File: config.mk
export PLATFORM = ihp-sg13g2
export DESIGN_NAME = pc_unit_flat
export DESIGN_NICKNAME = d
export VERILOG_FILES = /design/src/rtl/pc_unit_if.sv /design/src/rtl/pc_unit.sv /design/src/flat_wrapper.sv
export SDC_FILE = /design/constraint.sdc
export NUM_CORES = 1
export LEC_CHECK = 0
export CELL_PAD_IN_SITES_DETAIL_PLACEMENT = 1
export CELL_PAD_IN_SITES_GLOBAL_PLACEMENT = 1
export CORE_MARGIN = 20
export CORE_UTILIZATION = 42
export DETAILED_ROUTE_END_ITERATION = 12
export DONT_BUFFER_PORTS = 1
export PLACE_DENSITY_LB_ADDON = 0.1
export SETUP_SLACK_MARGIN = 0.05
export SLEW_MARGIN = 20
export SYNTH_ARGS = -nofsm -noshare
export SYNTH_HDL_FRONTEND = slang
export SYNTH_SLANG_ARGS = --single-unit
File: constraint.sdc
create_clock -name clk -period 1.41 [get_ports clk]
set_clock_uncertainty 0.05 [all_clocks]
set_input_delay 0.141 -clock clk [delete_from_list [all_inputs] [get_ports clk]]
set_output_delay 0.141 -clock clk [all_outputs]
set_load 0.02 [all_outputs]
File: src/rtl/pc_unit_if.sv
// Branch/fetch bus between the resolve stage and the PC unit.
// Branch-statistics signals exist only when PC_UNIT_BRSTATS_EN is defined.
interface pc_unit_if #(
  parameter int ADDR_W = 16,
  parameter int OFF_W  = 9
);
  logic              stall;
  logic              branch_valid;
  logic [2:0]        branch_cond;
  logic              branch_reg;
  logic [OFF_W-1:0]  branch_off;
  logic [ADDR_W-1:0] branch_pc;
  logic [ADDR_W-1:0] reg_target;
  logic [2:0]        flags;
  logic              halt_req;
  logic [ADDR_W-1:0] pc;
  logic              redirect;
  logic              flush;
  logic              taken;
  logic              halted;
`ifdef PC_UNIT_BRSTATS_EN
  logic [15:0]       br_total;
  logic [15:0]       br_taken;

  modport master (
    output stall, branch_valid, branch_cond, branch_reg, branch_off,
           branch_pc, reg_target, flags, halt_req,
    input  pc, redirect, flush, taken, halted, br_total, br_taken
  );
  modport slave (
    input  stall, branch_valid, branch_cond, branch_reg, branch_off,
           branch_pc, reg_target, flags, halt_req,
    output pc, redirect, flush, taken, halted, br_total, br_taken
  );
`else
  modport master (
    output stall, branch_valid, branch_cond, branch_reg, branch_off,
           branch_pc, reg_target, flags, halt_req,
    input  pc, redirect, flush, taken, halted
  );
  modport slave (
    input  stall, branch_valid, branch_cond, branch_reg, branch_off,
           branch_pc, reg_target, flags, halt_req,
    output pc, redirect, flush, taken, halted
  );
`endif
endinterface

File: src/rtl/pc_unit.sv
// Registered program counter with branch resolve, redirect/flush and halt FSM.
// Optional branch statistics counters under PC_UNIT_BRSTATS_EN.
module pc_unit #(
  parameter int                 ADDR_W       = 16,
  parameter int                 OFF_W        = 9,
  parameter int                 INSTR_BYTES  = 2,
  parameter logic [ADDR_W-1:0]  RESET_PC     = '0,
  parameter int                 FLUSH_CYCLES = 1
) (
  input  logic        clk,
  input  logic        rst_n,
  pc_unit_if.slave    bus
);
  localparam int CNT_W = (FLUSH_CYCLES > 1) ? $clog2(FLUSH_CYCLES + 1) : 1;

  typedef enum logic [1:0] {RUN, FLUSH, HALTED} state_t;

  state_t            state, state_n;
  logic [CNT_W-1:0]  cnt, cnt_n;
  logic [ADDR_W-1:0] pc_q, pc_n;
  logic              redirect_q, redirect_n;
  logic              flush_q, flush_n;
  logic              taken_q, taken_n;
  logic              halted_q, halted_n;
  logic              cond_true;
  logic [ADDR_W-1:0] target, pc_seq, off_ext;
  logic              n_f, z_f, v_f;

  assign n_f = bus.flags[2];
  assign z_f = bus.flags[1];
  assign v_f = bus.flags[0];

  always_comb begin
    cond_true = 1'b0;
    case (bus.branch_cond)
      3'b000:  cond_true = !z_f;
      3'b001:  cond_true = z_f;
      3'b010:  cond_true = !z_f && !n_f;
      3'b011:  cond_true = n_f;
      3'b100:  cond_true = z_f || (!z_f && !n_f);
      3'b101:  cond_true = n_f || z_f;
      3'b110:  cond_true = v_f;
      default: cond_true = 1'b1;
    endcase
  end

  // Offset is in instructions; shift by one converts to bytes, wrap is silent.
  assign off_ext = {{(ADDR_W-OFF_W){bus.branch_off[OFF_W-1]}}, bus.branch_off};
  assign target  = bus.branch_reg ? bus.reg_target
                 : bus.branch_pc + ADDR_W'(INSTR_BYTES) + (off_ext << 1);
  assign pc_seq  = bus.stall ? pc_q : pc_q + ADDR_W'(INSTR_BYTES);

  always_comb begin
    state_n    = state;
    cnt_n      = cnt;
    pc_n       = pc_q;
    redirect_n = 1'b0;
    flush_n    = 1'b0;
    taken_n    = taken_q;
    halted_n   = halted_q;
    case (state)
      RUN: begin
        if (bus.branch_valid && cond_true) begin
          pc_n       = target;
          redirect_n = 1'b1;
          flush_n    = 1'b1;
          taken_n    = 1'b1;
          if (FLUSH_CYCLES > 1) begin
            state_n = FLUSH;
            cnt_n   = CNT_W'(FLUSH_CYCLES - 1);
          end
        end else begin
          if (bus.branch_valid) taken_n = 1'b0;
          if (bus.halt_req) begin
            state_n  = HALTED;
            halted_n = 1'b1;
          end else begin
            pc_n = pc_seq;
          end
        end
      end
      FLUSH: begin
        // Last flush cycle is spent back in RUN, so flush spans FLUSH_CYCLES.
        pc_n    = pc_seq;
        flush_n = 1'b1;
        cnt_n   = cnt - 1'b1;
        if (cnt == CNT_W'(1)) state_n = RUN;
      end
      HALTED: halted_n = 1'b1;
      default: state_n = RUN;
    endcase
  end

  always_ff @(posedge clk) begin
    if (!rst_n) begin
      state      <= RUN;
      cnt        <= '0;
      pc_q       <= RESET_PC;
      redirect_q <= 1'b0;
      flush_q    <= 1'b0;
      taken_q    <= 1'b0;
      halted_q   <= 1'b0;
    end else begin
      state      <= state_n;
      cnt        <= cnt_n;
      pc_q       <= pc_n;
      redirect_q <= redirect_n;
      flush_q    <= flush_n;
      taken_q    <= taken_n;
      halted_q   <= halted_n;
    end
  end

  assign bus.pc       = pc_q;
  assign bus.redirect = redirect_q;
  assign bus.flush    = flush_q;
  assign bus.taken    = taken_q;
  assign bus.halted   = halted_q;

`ifdef PC_UNIT_BRSTATS_EN
  logic [15:0] br_total_q, br_taken_q;
  logic        br_acc;

  assign br_acc = (state == RUN) && bus.branch_valid;

  always_ff @(posedge clk) begin
    if (!rst_n) begin
      br_total_q <= '0;
      br_taken_q <= '0;
    end else if (br_acc) begin
      if (br_total_q != 16'hFFFF) br_total_q <= br_total_q + 16'd1;
      if (cond_true && br_taken_q != 16'hFFFF) br_taken_q <= br_taken_q + 16'd1;
    end
  end

  assign bus.br_total = br_total_q;
  assign bus.br_taken = br_taken_q;
`endif
endmodule

File: src/flat_wrapper.sv
// flat-port wrapper written by rule: the top's interface ports become plain ports
module pc_unit_flat 
#(
  parameter int                 ADDR_W       = 16,
  parameter int                 OFF_W        = 9,
  parameter int                 INSTR_BYTES  = 2,
  parameter logic [ADDR_W-1:0]  RESET_PC     = '0,
  parameter int                 FLUSH_CYCLES = 1
)
  (clk, rst_n, bus_stall, bus_branch_valid, bus_branch_cond, bus_branch_reg, bus_branch_off, bus_branch_pc, bus_reg_target, bus_flags, bus_halt_req, bus_pc, bus_redirect, bus_flush, bus_taken, bus_halted);
  pc_unit_if #(.ADDR_W(ADDR_W), .OFF_W(OFF_W)) bus_i ();
  input  logic clk;
  input  logic rst_n;
  input wire logic [$bits(bus_i.stall)-1:0] bus_stall;
  input wire logic [$bits(bus_i.branch_valid)-1:0] bus_branch_valid;
  input wire logic [$bits(bus_i.branch_cond)-1:0] bus_branch_cond;
  input wire logic [$bits(bus_i.branch_reg)-1:0] bus_branch_reg;
  input wire logic [$bits(bus_i.branch_off)-1:0] bus_branch_off;
  input wire logic [$bits(bus_i.branch_pc)-1:0] bus_branch_pc;
  input wire logic [$bits(bus_i.reg_target)-1:0] bus_reg_target;
  input wire logic [$bits(bus_i.flags)-1:0] bus_flags;
  input wire logic [$bits(bus_i.halt_req)-1:0] bus_halt_req;
  output wire logic [$bits(bus_i.pc)-1:0] bus_pc;
  output wire logic [$bits(bus_i.redirect)-1:0] bus_redirect;
  output wire logic [$bits(bus_i.flush)-1:0] bus_flush;
  output wire logic [$bits(bus_i.taken)-1:0] bus_taken;
  output wire logic [$bits(bus_i.halted)-1:0] bus_halted;
  assign bus_i.stall = bus_stall;
  assign bus_i.branch_valid = bus_branch_valid;
  assign bus_i.branch_cond = bus_branch_cond;
  assign bus_i.branch_reg = bus_branch_reg;
  assign bus_i.branch_off = bus_branch_off;
  assign bus_i.branch_pc = bus_branch_pc;
  assign bus_i.reg_target = bus_reg_target;
  assign bus_i.flags = bus_flags;
  assign bus_i.halt_req = bus_halt_req;
  assign bus_pc = bus_i.pc;
  assign bus_redirect = bus_i.redirect;
  assign bus_flush = bus_i.flush;
  assign bus_taken = bus_i.taken;
  assign bus_halted = bus_i.halted;
  pc_unit #(.ADDR_W(ADDR_W), .OFF_W(OFF_W), .INSTR_BYTES(INSTR_BYTES), .RESET_PC(RESET_PC), .FLUSH_CYCLES(FLUSH_CYCLES)) u_core (.clk(clk), .rst_n(rst_n), .bus(bus_i));
endmodule
File: ihp-sg13g2_excerpts/config.mk
# Some lines of ihp-sg13g2/config.mk
# The design's config.mk overrides what is set with ?=.
export DONT_USE_CELLS += \
sg13g2_lgcp_1 \
sg13g2_sighold \
sg13g2_slgcp_1 \
sg13g2_dfrbp_2
export IO_PLACER_V ?= Metal2
export IO_PLACER_H ?= Metal3
export MIN_ROUTING_LAYER    ?= Metal2
export MAX_ROUTING_LAYER    ?= Metal5
File: ihp-sg13g2_excerpts/tech.lef
# Some lines of ihp-sg13g2/lef/sg13g2_tech.lef
LAYER Metal1
  TYPE ROUTING ;
  DIRECTION HORIZONTAL ;
  PITCH 0.42 ;
  WIDTH 0.16 ;
END Metal1
LAYER Metal2
  TYPE ROUTING ;
  DIRECTION VERTICAL ;
  PITCH 0.48 ;
  WIDTH 0.20 ;
END Metal2
LAYER Metal3
  TYPE ROUTING ;
  DIRECTION HORIZONTAL ;
  PITCH 0.42 ;
  WIDTH 0.20 ;
END Metal3
LAYER Metal4
  TYPE ROUTING ;
  DIRECTION VERTICAL ;
  PITCH 0.48 ;
  WIDTH 0.20 ;
END Metal4
LAYER Metal5
  TYPE ROUTING ;
  DIRECTION HORIZONTAL ;
  PITCH 0.42 ;
  WIDTH 0.20 ;
END Metal5
# Some lines of ihp-sg13g2/lef/sg13g2_stdcell.lef
SITE CoreSite
  CLASS CORE ;
  SIZE 0.48 BY 3.78 ;
END CoreSite
File: ihp-sg13g2_excerpts/setRC.tcl
# Some lines of ihp-sg13g2/setRC.tcl
# kohm/um and pF/um, for estimates until the routed wires are extracted.
set_layer_rc -layer Metal2 -resistance 2.53519E-03 -capacitance 1.69121E-04
set_layer_rc -layer Metal3 -resistance 1.54329E-03 -capacitance 1.82832E-04
set_layer_rc -layer Metal4 -resistance 6.31424E-04 -capacitance 1.66454E-04
set_layer_rc -layer Metal5 -resistance 6.84051E-04 -capacitance 8.57431E-05
set_wire_rc -signal -resistance 2.07259E-03 -capacitance 1.73072E-04
set_wire_rc -clock -resistance 2.48603E-03 -capacitance 1.44812E-04
File: ihp-sg13g2_excerpts/cells.lib
/* An excerpt, not the whole library; the values are those that the flow read. It holds, for a
   selection of cell families, the type with the most instances after synthesis of the first run. It
   also covers part of the worst setup path after layout of the first run. Some of that path's arcs
   have their delay table, in full. Everything else is left out. */
/* ihp-sg13g2/lib/sg13g2_stdcell_typ_1p20V_25C.lib */
library (sg13g2_stdcell_typ_1p20V_25C) {
  delay_model : table_lookup;
  capacitive_load_unit (1,pf);
  leakage_power_unit : "1pW";
  time_unit : "1ns";
  voltage_unit : "1V";
  nom_temperature : 25;
  nom_voltage : 1.2;
  operating_conditions (sg13g2_stdcell_typ_1p20V_25C) {
    process : 1;
    temperature : 25;
    voltage : 1.2;
  }
  lu_table_template (TIMING_DELAY_7x7ds1) {
    variable_1 : input_net_transition;
    variable_2 : total_output_net_capacitance;
  }
  cell (sg13g2_a21oi_1) {
    area : 9.072;
    cell_leakage_power : 114.477;
    pin (Y) {
      direction : "output";
      function : "!((A1*A2)+B1)";
      timing () {
        related_pin : "A2";
        timing_sense : negative_unate;
        timing_type : combinational;
        cell_rise (TIMING_DELAY_7x7ds1) {
          index_1 ("0.0186, 0.0966, 0.174, 0.3294, 0.6408, 1.263, 2.5074");
          index_2 ("0.001, 0.0234, 0.039, 0.0648, 0.108, 0.18, 0.3");
          values ( \
            "0.0549455, 0.186451, 0.276798, 0.42621, 0.675843, 1.09195, 1.7847", \
            "0.0831245, 0.219637, 0.310125, 0.459486, 0.709508, 1.12567, 1.81979", \
            "0.100136, 0.247476, 0.338835, 0.488364, 0.738427, 1.15533, 1.84734", \
            "0.12236, 0.296557, 0.393826, 0.546295, 0.796906, 1.21322, 1.90683", \
            "0.149599, 0.375366, 0.487611, 0.654506, 0.914106, 1.33362, 2.02739", \
            "0.180584, 0.486707, 0.627909, 0.826543, 1.11728, 1.56075, 2.26428", \
            "0.221985, 0.635455, 0.826465, 1.08257, 1.43728, 1.94731, 2.70578" \
          );
        }
      }
    }
    pin (A1) {
      direction : "input";
      capacitance : 0.00301392;
    }
    pin (A2) {
      direction : "input";
      capacitance : 0.00304949;
    }
    pin (B1) {
      direction : "input";
      capacitance : 0.00287829;
    }
  }
  cell (sg13g2_dfrbpq_1) {
    area : 48.9888;
    cell_leakage_power : 510.516;
    pin (Q) {
      direction : "output";
      function : "IQ";
    }
    pin (CLK) {
      direction : "input";
      capacitance : 0.00276968;
    }
    pin (D) {
      direction : "input";
      capacitance : 0.00141962;
    }
    pin (RESET_B) {
      direction : "input";
      capacitance : 0.00508666;
    }
    ff (IQ,IQN) {
      clear : "RESET_B'";
      clocked_on : "CLK";
      next_state : "D";
    }
  }
  cell (sg13g2_nand2_1) {
    area : 7.2576;
    cell_leakage_power : 81.2456;
    pin (Y) {
      direction : "output";
      function : "!(A*B)";
    }
    pin (A) {
      direction : "input";
      capacitance : 0.00288593;
    }
    pin (B) {
      direction : "input";
      capacitance : 0.00297812;
    }
  }
  cell (sg13g2_nor2_1) {
    area : 7.2576;
    cell_leakage_power : 82.9235;
    pin (Y) {
      direction : "output";
      function : "!(A+B)";
    }
    pin (A) {
      direction : "input";
      capacitance : 0.00304068;
    }
    pin (B) {
      direction : "input";
      capacitance : 0.00291906;
    }
  }
  cell (sg13g2_nor4_2) {
    area : 21.7728;
    pin (Y) {
      direction : "output";
      function : "!(A+B+C+D)";
      timing () {
        related_pin : "B";
        timing_sense : negative_unate;
        timing_type : combinational;
        cell_rise (TIMING_DELAY_7x7ds1) {
          index_1 ("0.0186, 0.0966, 0.174, 0.3294, 0.6408, 1.263, 2.5074");
          index_2 ("0.001, 0.0468, 0.078, 0.1296, 0.216, 0.36, 0.6");
          values ( \
            "0.106402, 0.381209, 0.565723, 0.870422, 1.38039, 2.23012, 3.64633", \
            "0.131772, 0.407908, 0.592791, 0.898184, 1.40872, 2.25888, 3.6756", \
            "0.148284, 0.429142, 0.614416, 0.91995, 1.43094, 2.28123, 3.69725", \
            "0.171035, 0.469407, 0.655678, 0.961455, 1.47611, 2.32276, 3.73989", \
            "0.198486, 0.541047, 0.735455, 1.04524, 1.55715, 2.40812, 3.82583", \
            "0.229612, 0.652975, 0.869757, 1.19948, 1.724, 2.5772, 3.99471", \
            "0.283305, 0.82364, 1.08197, 1.45514, 2.02385, 2.90841, 4.33699" \
          );
        }
      }
    }
    pin (A) {
      direction : "input";
      capacitance : 0.00575888;
    }
    pin (B) {
      direction : "input";
      capacitance : 0.00571716;
    }
    pin (C) {
      direction : "input";
      capacitance : 0.00567206;
    }
    pin (D) {
      direction : "input";
      capacitance : 0.00553397;
    }
  }
  cell (sg13g2_o21ai_1) {
    area : 9.072;
    cell_leakage_power : 126.64;
    pin (Y) {
      direction : "output";
      function : "!((A1+A2)*B1)";
    }
    pin (A1) {
      direction : "input";
      capacitance : 0.00337155;
    }
    pin (A2) {
      direction : "input";
      capacitance : 0.0033406;
    }
    pin (B1) {
      direction : "input";
      capacitance : 0.00320963;
    }
  }
}
; ---- Yosys cells after proc, flatten, opt, wreduce, memory -nomap -nowiden
; Cells that the tools add are included.
[classes]
add_sub_neg = 4
n_eq_ne = 12
n_mux = 17
bitwise = 1
reduce_logical = 16
[op_table]
columns = cell, count
row1 = $mux 16, 4
row2 = $add 16x2->16 const B, 2
row3 = $pmux 16 s2, 1
row4 = $add 16x16->16, 1
row5 = $eq 3x3->1 const B, 3
row6 = $pmux 1 s7, 1
row7 = $eq 3x2->1 const B, 2
row8 = $mux 2, 3
row9 = $pmux 2 s3, 1
row10 = $reduce_and 2->1, 3
row11 = $reduce_bool 2->1, 3
row12 = $mux 1, 5
row13 = $ne 2x2->1 const B, 2
row14 = $pmux 1 s2, 2
row15 = $reduce_and 4->1, 1
row16 = $eq 3x1->1 const B, 1
row17 = $logic_not 3->1, 1
row18 = $ne 3x2->1 const B, 1
row19 = $reduce_and 3->1, 1
row20 = $eq 2x1->1 const B, 1
row21 = $eq 2x2->1 const B, 1
row22 = $logic_and 1x1->1, 2
row23 = $logic_not 1->1, 2
row24 = $logic_not 2->1, 1
row25 = other kinds (4), 5
[word_totals]
reg_bits = 23
in_bits = 53

; ---- Logic depth before layout (Yosys ltp)
; Gate-level depths: netlist of the first run.
[depth]
ltp_word = 7
ltp_mapped = 10
depth_no_buf = 8

; ---- Least setup slack after synthesis of the first run
; No wires, ideal clock.
[synth_timing]
path_kind = in2reg
start = in bus_branch_off[0]
end = reg u_core.pc_q[12] (netlist: u_core.bus.pc[12])
setup_ns = 0.127
arrival_time_ns = 1.330
required_ns = 1.233
slack_ns = -0.097
cell_stages = 8
path_cell_list = o21ai_1 -> a221oi_1 -> nand2b_1 -> a221oi_1 -> mux2_2 -> or2_2 -> a221oi_1 -> nor4_2
[synth_via]
elab_chain_cells = 4
[synth_rtl]
columns = element, line_no
row1 = from (decl), flat_wrapper.sv:18  ; input wire logic [$bits(bus_i.branch_off)-1:0] bus_branch_off;
row2 = $add 16x16->16, pc_unit.sv:50  ; : bus.branch_pc + ADDR_W'(INSTR_BYTES) + (off_ext << 1);
row3 = $mux 16, pc_unit.sv:49  ; assign target = bus.branch_reg ? bus.reg_target
row4 = $mux 16, pc_unit.sv:63  ; if (bus.branch_valid && cond_true) begin
row5 = $pmux 16 s2, pc_unit.sv:61  ; case (state)
row6 = to (signal assigned), pc_unit.sv:106  ; pc_q <= pc_n;
row7 = to (decl), pc_unit.sv:20  ; logic [ADDR_W-1:0] pc_q, pc_n;
; No other way between the ends.
; A chain may end at the register's enable or synchronous reset.

; ---- Worst setup path in the final report of the first run
[layout_timing]
start = reg u_core.pc_q[4] (netlist: u_core.bus.pc[4])
end = reg u_core.pc_q[13] (netlist: u_core.bus.pc[13])
[layout_via]
elab_chain_cells = 5
[layout_rtl]
columns = element, line_no
row1 = $add 16x2->16 *, pc_unit.sv:51  ; assign pc_seq = bus.stall ? pc_q : pc_q + ADDR_W'(INSTR_BYTES);
row2 = $mux 16 *, pc_unit.sv:51
row3 = $mux 16, pc_unit.sv:74  ; if (bus.halt_req) begin
row4 = $mux 16, pc_unit.sv:63
row5 = $pmux 16 s2 *, pc_unit.sv:61
; Every way passes the cells marked *; elsewhere a longest branch is shown, timed or not. The select of a mux whose other input is x is not followed.

; ---- Cells and area after synthesis of the first run, for the excerpt's cell types
[synth_cell_usage]
columns = cell, count, area_um2
row1 = o21ai_1, 35, 317.5
row2 = nor2_1, 32, 232.2
row3 = nand2_1, 31, 225.0
row4 = a21oi_1, 30, 272.2
row5 = dfrbpq_1, 20, 979.8
row6 = nor4_2, 2, 43.5
row7 = types not in the excerpt (26), 156, 1649.1
row8 = all cells, 306, 3719.3

; ---- Cell delays on the worst setup path of the routed design of the first run
; Extracted parasitics: loads include the wires, and delays are computed at the effective capacitance, not at the whole load.
[layout_path_start]
path_kind = reg2reg
launch_clk_at_ns = 0.1883
[layout_arcs]
columns = cell, pins, edge_in_out, input_wire_delay_ns, input_slew_ns, load_cap_pF, cell_delay_ns
row1 = dfrbpq_1, CLK->Q, rise->rise, 0.0000, 0.0402, 0.0095, 0.1914
row2 = nand3_1, C->Y, rise->fall, 0.0001, 0.0481, 0.0134, 0.1426
row3 = buf_1, A->X, fall->fall, 0.0001, 0.1306, 0.0076, 0.1112
row4 = buf_1, A->X, fall->fall, 0.0000, 0.0358, 0.0099, 0.0818
row5 = nor4_2, B->Y, fall->rise, 0.0002, 0.0396, 0.0072, 0.1504
row6 = nor2b_2, B_N->Y, rise->rise, 0.0000, 0.1314, 0.0140, 0.1665
row7 = nand3_1, C->Y, rise->fall, 0.0002, 0.0924, 0.0065, 0.1160
row8 = a21oi_1, A2->Y, fall->rise, 0.0000, 0.1002, 0.0048, 0.1070
row9 = o21ai_1, A2->Y, rise->fall, 0.0000, 0.0872, 0.0036, 0.0719
row10 = a21oi_1, B1->Y, fall->rise, 0.0000, 0.0507, 0.0073, 0.0941
row11 = a21o_1, B1->X, rise->rise, 0.0001, 0.0884, 0.0036, 0.0910
[layout_capture]
arrival_time_ns = 1.5133
required_ns = 1.4383
slack_ns = -0.0750

==> results of run 1 <==
synthesized netlist by cell type (6+ instances only):
cell,instances
and2_1,6
nand2b_1,10
nor2_1,32
a22oi_1,6
nand3b_1,6
xor2_1,6
xnor2_1,11
dfrbpq_1,20
a221oi_1,7
nand3_1,12
nor2b_1,10
a21oi_1,30
nor3_1,14
a21o_1,9
inv_1,15
nand2_1,31
o21ai_1,35
or2_1,6
buf_1,10
layer usage:
metal	wire [microns]	GRT usage	up-vias
Metal1	-	-	1219
Metal2	5590	0.199	1044
Metal3	4620	0.126	44
Metal4	208	0.000266	0
Metal5	0	0	-
critical path: cells and delay by family (launching register included):
| family | cells | cell delay (ps) |
|---|---|---|
| compound gates | 4 | 360 |
| flops | 1 | 190 |
| simple gates | 4 | 580 |
| buf+inv | 2 | 190 |
layout make-up:
cell class / count / area [sq um] / area share
Inverter: 15 / 81.6 / 0.0184
Clock buffer: 8 / 94.3 / 0.0213
Multi-Input combinational cell: 257 / 2620 / 0.592
Tie cell: 20 / 145 / 0.0328
Timing Repair Buffer: 60 / 499 / 0.113
Sequential cell: 20 / 985 / 0.222
logic make-up after synthesis:
kind of cell / count (synthesis)
DFF: 20
muxes: 6
AOI/OAI and AO/OA: 89
and+or+nand+nor: 145
other: 1
xor gates and xnor gates: 17
buffers and inverters: 28
report_power, final:
group / switching (mW) / total, mW / internal, mW
clock: 0.137 / 0.292 / 0.154
sequential: 0.0257 / 0.848 / 0.822
combinational: 0.220 / 0.381 / 0.160
total: 0.383 / 1.52 / 1.14
timing repair:
item	in CTS	in global routing
hold buffers	2	0
hold endpoints to repair	1	0
endpoints found under the setup margin	2	7
resized for setup	0	9
setup buffers	0	9
pin swaps	2	7
stage by stage:
step,instances,hold WS [ps]
6_report,380,2.93
5_1_grt,380,6.69
3_3_place_gp,362,202
4_1_cts,372,2.85
2_1_floorplan,325,206
3_5_place_dp,362,200
sequential cells by signal, summed over array words and instances (netlist names):
signal,cells
u_core.bus.halted,1
u_core.bus.pc,16
u_core.bus.redirect,1
u_core.bus.taken,1
u_core.state,1
worst min-delay path by stage:
| stage | cells past startpoint | startpoint | slack, ps | end |
|---|---|---|---|---|
| floorplan | 2 | bus_branch_pc[15] | 210 | u_core.bus.pc[15] |
| detailed placement | 2 | rst_n | 200 | u_core.bus.pc[14] |
| CTS | 2 | rst_n | 3 | u_core.bus.pc[9] |
| global route | 2 | rst_n | 7 | u_core.bus.pc[9] |
| finish | 2 | rst_n | 3 | u_core.bus.pc[9] |
| global placement | 2 | rst_n | 200 | u_core.bus.pc[6] |
==> results.json, run 1 <==
{
  "synthCells": 306,
  "drt_pass1_iterations": 4,
  "synth_comb_area_leader": "simple AND/OR/NAND/NOR gates",
  "rr_worst_depth": 10,
  "slew_headroom": 0.913,
  "fp.dieArea_sq_mm": 0.0180,
  "hold_class": "primary input to register",
  "design_area_sq_mm": 0.00443,
  "grt_max_degree": 29,
  "worstSetupStartpoint": "u_core.bus.pc[4]",
  "wirelength_microns": 10400,
  "dp_hpwl_microns": 8600,
  "num_antenna_cells": 0,
  "detailedPlace.worstSlack_ps": -77.7,
  "grt_pass1_vias": 2374,
  "finalCriticalPeriod_ps": 1480,
  "critPathMaxFanout": 3,
  "fin_util": 0.522,
  "synth-simple-area-share": 0.346,
  "drt-initial-drc-count": 86,
  "cts.htree.levels": 2,
  "synth_top_area_frac": 0.263,
  "synth_area_per_cell_sq_um": 12.2,
  "drv_slew": 0,
  "antenna_found_initial": 0,
  "period_share": 1.05,
  "crit_path_end": "u_core.bus.pc[13]",
  "dieHeight_microns": 134,
  "rrSetupSlack_ps": -70,
  "overflow": 0,
  "layout_commonest_cell": "buf_1",
  "worst_slack_ps": -75.0,
  "layout_common_cells": "buf_1, o21ai_1, nor2_1",
  "yosys_most_used_dff": "dfrbpq_1",
  "start_util": 0.438,
  "clk_pin_slew_ps": 40,
  "worstReg2RegEnd": "u_core.bus.pc[13]",
  "critPathLaunchType": "register",
  "layout.nets": 432,
  "drv_fanout": 0,
  "grt_pass1_wl_microns": 15700,
  "setup_viol": 4,
  "n_tap_cell": 0,
  "synth.mux.area_fraction": 0.0302,
  "ir_drop_uv": 2290,
  "worst_slew_pin_slew_ps": 218,
  "area_growth_pct": 19.1,
  "drc": 0,
  "netlist_area_sq_mm": 0.00372,
  "slowest_delay_ps": 190,
  "dr_total_vias": 2307,
  "p_leak_nw": 226,
  "cap_violations": 0,
  "total_power_mw": 1.52,
  "ant_nets": 0,
  "wl_per_cell_microns": 27.4,
  "cts_buffers": 5,
  "crit_path_end_kind": "register",
  "clock_latency_ps": 190,
  "ys_types": 32,
  "ys_seq_area_frac": 0.263,
  "crit_required_ps": 1440,
  "fp-row-count": 24,
  "clk_path_buf_depth": 2,
  "dieWidth_microns": 134,
  "slowest_stage": "dfrbpq_1",
  "r2r-start": "u_core.bus.pc[4]",
  "io_pins": 73,
  "synth_compound_area_frac": 0.242,
  "synth_top_area_cell": "dfrbpq_1",
  "clock-sinks": 20,
  "fillers": 669,
  "cts_tree": "done",
  "status": "finished, violations left",
  "ys_ff_latch": 20,
  "rsz0062_at_grt": "true",
  "core_sq_mm": 0.00849,
  "p_per_area_mw_per_mm2": 343,
  "fmax_ghz": 0.673,
  "portBuffers": 0,
  "synth_xor_area_frac": 0.0663,
  "grt_use_total": 0.0791,
  "cts-root-buf": "buf_4",
  "vias_per_cell": 6.07,
  "drive_gt1_frac": 0.0895,
  "path_cells": "nand3_1 > buf_1 > buf_1 > nor4_2 > nor2b_2 > nand3_1 > a21oi_1 > o21ai_1 > a21oi_1 > a21o_1",
  "tns_ps": -223,
  "yosysWarnings": 1,
  "yosys-top-cells-area": "dfrbpq_1, o21ai_1, a21oi_1",
  "postPlaceCellArea_sq_mm": 0.00419,
  "cp_data_arrival_time_ps": 1510,
  "critical_path_class": "register to register",
  "place.gp.congestion": 0.533,
  "violations": "setup timing",
  "hold_viol": 0
}
Note: power is estimated with default switching activity, not from simulation.
==> run 2: changes to the inputs <==
--- a/config.mk
+++ b/config.mk
@@ -11,6 +11,7 @@
 export CORE_UTILIZATION = 42
 export DETAILED_ROUTE_END_ITERATION = 12
 export DONT_BUFFER_PORTS = 1
+export HOLD_SLACK_MARGIN = 0.03
 export PLACE_DENSITY_LB_ADDON = 0.1
 export SETUP_SLACK_MARGIN = 0.05
 export SLEW_MARGIN = 20
==> results.json, run 2 (synthesis gave the netlist of run 1 again) <==
{
  "cp_num_buf_inv": 2,
  "dpl.cell_count": 362,
  "clock_latency_ps": 190,
  "drc": 0,
  "largest_reg_flops": 16,
  "vias_per_cell": 6.02,
  "num_antenna_cells": 0,
  "cpLargestDelayFamily": "simple AND/OR/NAND/NOR gates",
  "fmax_ghz": 0.675,
  "worst_slew_pin_slew_ps": 247,
  "status": "finished, violations left",
  "dieHeight_microns": 134,
  "ant_nets": 0,
  "slowest_stage": "dfrbpq_1",
  "metal3WireLength_microns": 4610,
  "core_sq_mm": 0.00849,
  "layout_commonest_cell": "buf_1",
  "path_cells": "nand3_1 > buf_1 > buf_1 > nor4_2 > nor2b_2 > nand3_1 > a21oi_1 > o21ai_1 > a21oi_1 > a21o_1",
  "cts_tree": "done",
  "cp_data_arrival_time_ps": 1510,
  "ir_drop_uv": 2450,
  "clock-sinks": 20,
  "cap_violations": 0,
  "worst_slack_ps": -71.1,
  "grt_pass1_vias": 2388,
  "portBuffers": 0,
  "slew_headroom": 0.902,
  "layout_common_cells": "buf_1, o21ai_1, nor2_1",
  "antenna_found_initial": 0,
  "critPathMaxFanout": 3,
  "area_growth_pct": 19.5,
  "place.gp.congestion": 0.533,
  "crit_required_ps": 1440,
  "fp-row-count": 24,
  "violations": "setup timing",
  "wirelength_microns": 10400,
  "period_share": 1.05,
  "overflow": 0,
  "grt_pass1_wl_microns": 15700,
  "hold_class": "primary input to register",
  "grt_max_degree": 29,
  "dr_total_vias": 2295,
  "cts.htree.levels": 2,
  "start_util": 0.438,
  "fp.dieArea_sq_mm": 0.0180,
  "dp_hpwl_microns": 8600,
  "clk_path_buf_depth": 2,
  "wl_per_cell_microns": 27.2,
  "grt_use_total": 0.0791,
  "cts_buffers": 5,
  "rsz0062_at_grt": "true",
  "hold_viol": 0,
  "route.metal4.wl_microns": 163,
  "slowest_delay_ps": 200,
  "layoutNonFillerInstCount": 381,
  "p_per_area_mw_per_mm2": 343,
  "drive_gt1_frac": 0.0892,
  "io_pins": 73,
  "wirelength_metal2_microns": 5590,
  "drv_fanout": 0,
  "dieWidth_microns": 134,
  "n_tap_cell": 0,
  "drv_slew": 0,
  "critical_path_class": "register to register",
  "critPathLaunchType": "register",
  "top_layer_used": "Metal4",
  "finalCriticalPeriod_ps": 1480,
  "layout.nets": 433,
  "clk_pin_slew_ps": 40,
  "drt-initial-drc-count": 102,
  "drt_pass1_iterations": 4,
  "fin_util": 0.524,
  "setup_viol": 4,
  "cts-root-buf": "buf_4",
  "crit_path_end_kind": "register",
  "p_leak_nw": 226
}
-- run 2: changes by cell type in the layout (fill, tap and decap cells not counted) --
cell,previous run,this run
dlygate4sd3_1,2,3
-- run 2: routing by layer --
layer   vias to the layer above  GRT usage
Metal5                        -          0
Metal4                        0   0.000266
Metal3                       31      0.126
Metal2                     1045      0.199
Metal1                     1219          -
-- run 2: cell type report --
cell class / count / area [sq um]
fillers: 666 / 4050
multi-input cells: 257 / 2620
flip-flops and latches: 20 / 985
repair buffers: 61 / 515
tie cells: 20 / 145
clock buffers: 8 / 94.3
inverters: 15 / 81.6
-- run 2: final timing paths --
check	from	to	slack (ps)	depth (start not counted)
worst min register to register	u_core.bus.halted	u_core.bus.halted	340	1
worst max register to register	u_core.bus.pc[4]	u_core.bus.pc[13]	-70	10
worst max-delay path	u_core.bus.pc[4]	u_core.bus.pc[13]	-70	10
worst min-delay path	rst_n	u_core.bus.halted	30	1
-- run 2: stage by stage --
stage	setup WS [ps]	hold slack (ps)	instance area [sq um]	setup TNS, ps	power [mW]
after global routing	-126	32.5	4450	-556	1.59
after CTS	1.10	31.9	4340	0	1.52
after global placement	-62.8	202	4190	-152	1.22
final	-71.1	32.9	4450	-231	1.52
after detailed placement	-77.7	200	4190	-266	1.23
after floorplan	-97.4	206	3900	-111	1.12
-- run 2: what timing repair did --
| action | 4_1_cts | 5_1_grt |
|---|---|---|
| hold buffers | 3 | 0 |
| resized for setup | 0 | 9 |
| pin swaps | 2 | 7 |
| setup buffers | 0 | 9 |
| hold endpoints to repair | 7 | 0 |
| endpoints found under the setup margin | 2 | 7 |
| gates cloned | 0 | 0 |
-- run 2: power by group --
part	internal [mW]	switching, mW
combinational	0.162	0.221
clock	0.154	0.137
sequential	0.822	0.0259
total	1.14	0.384
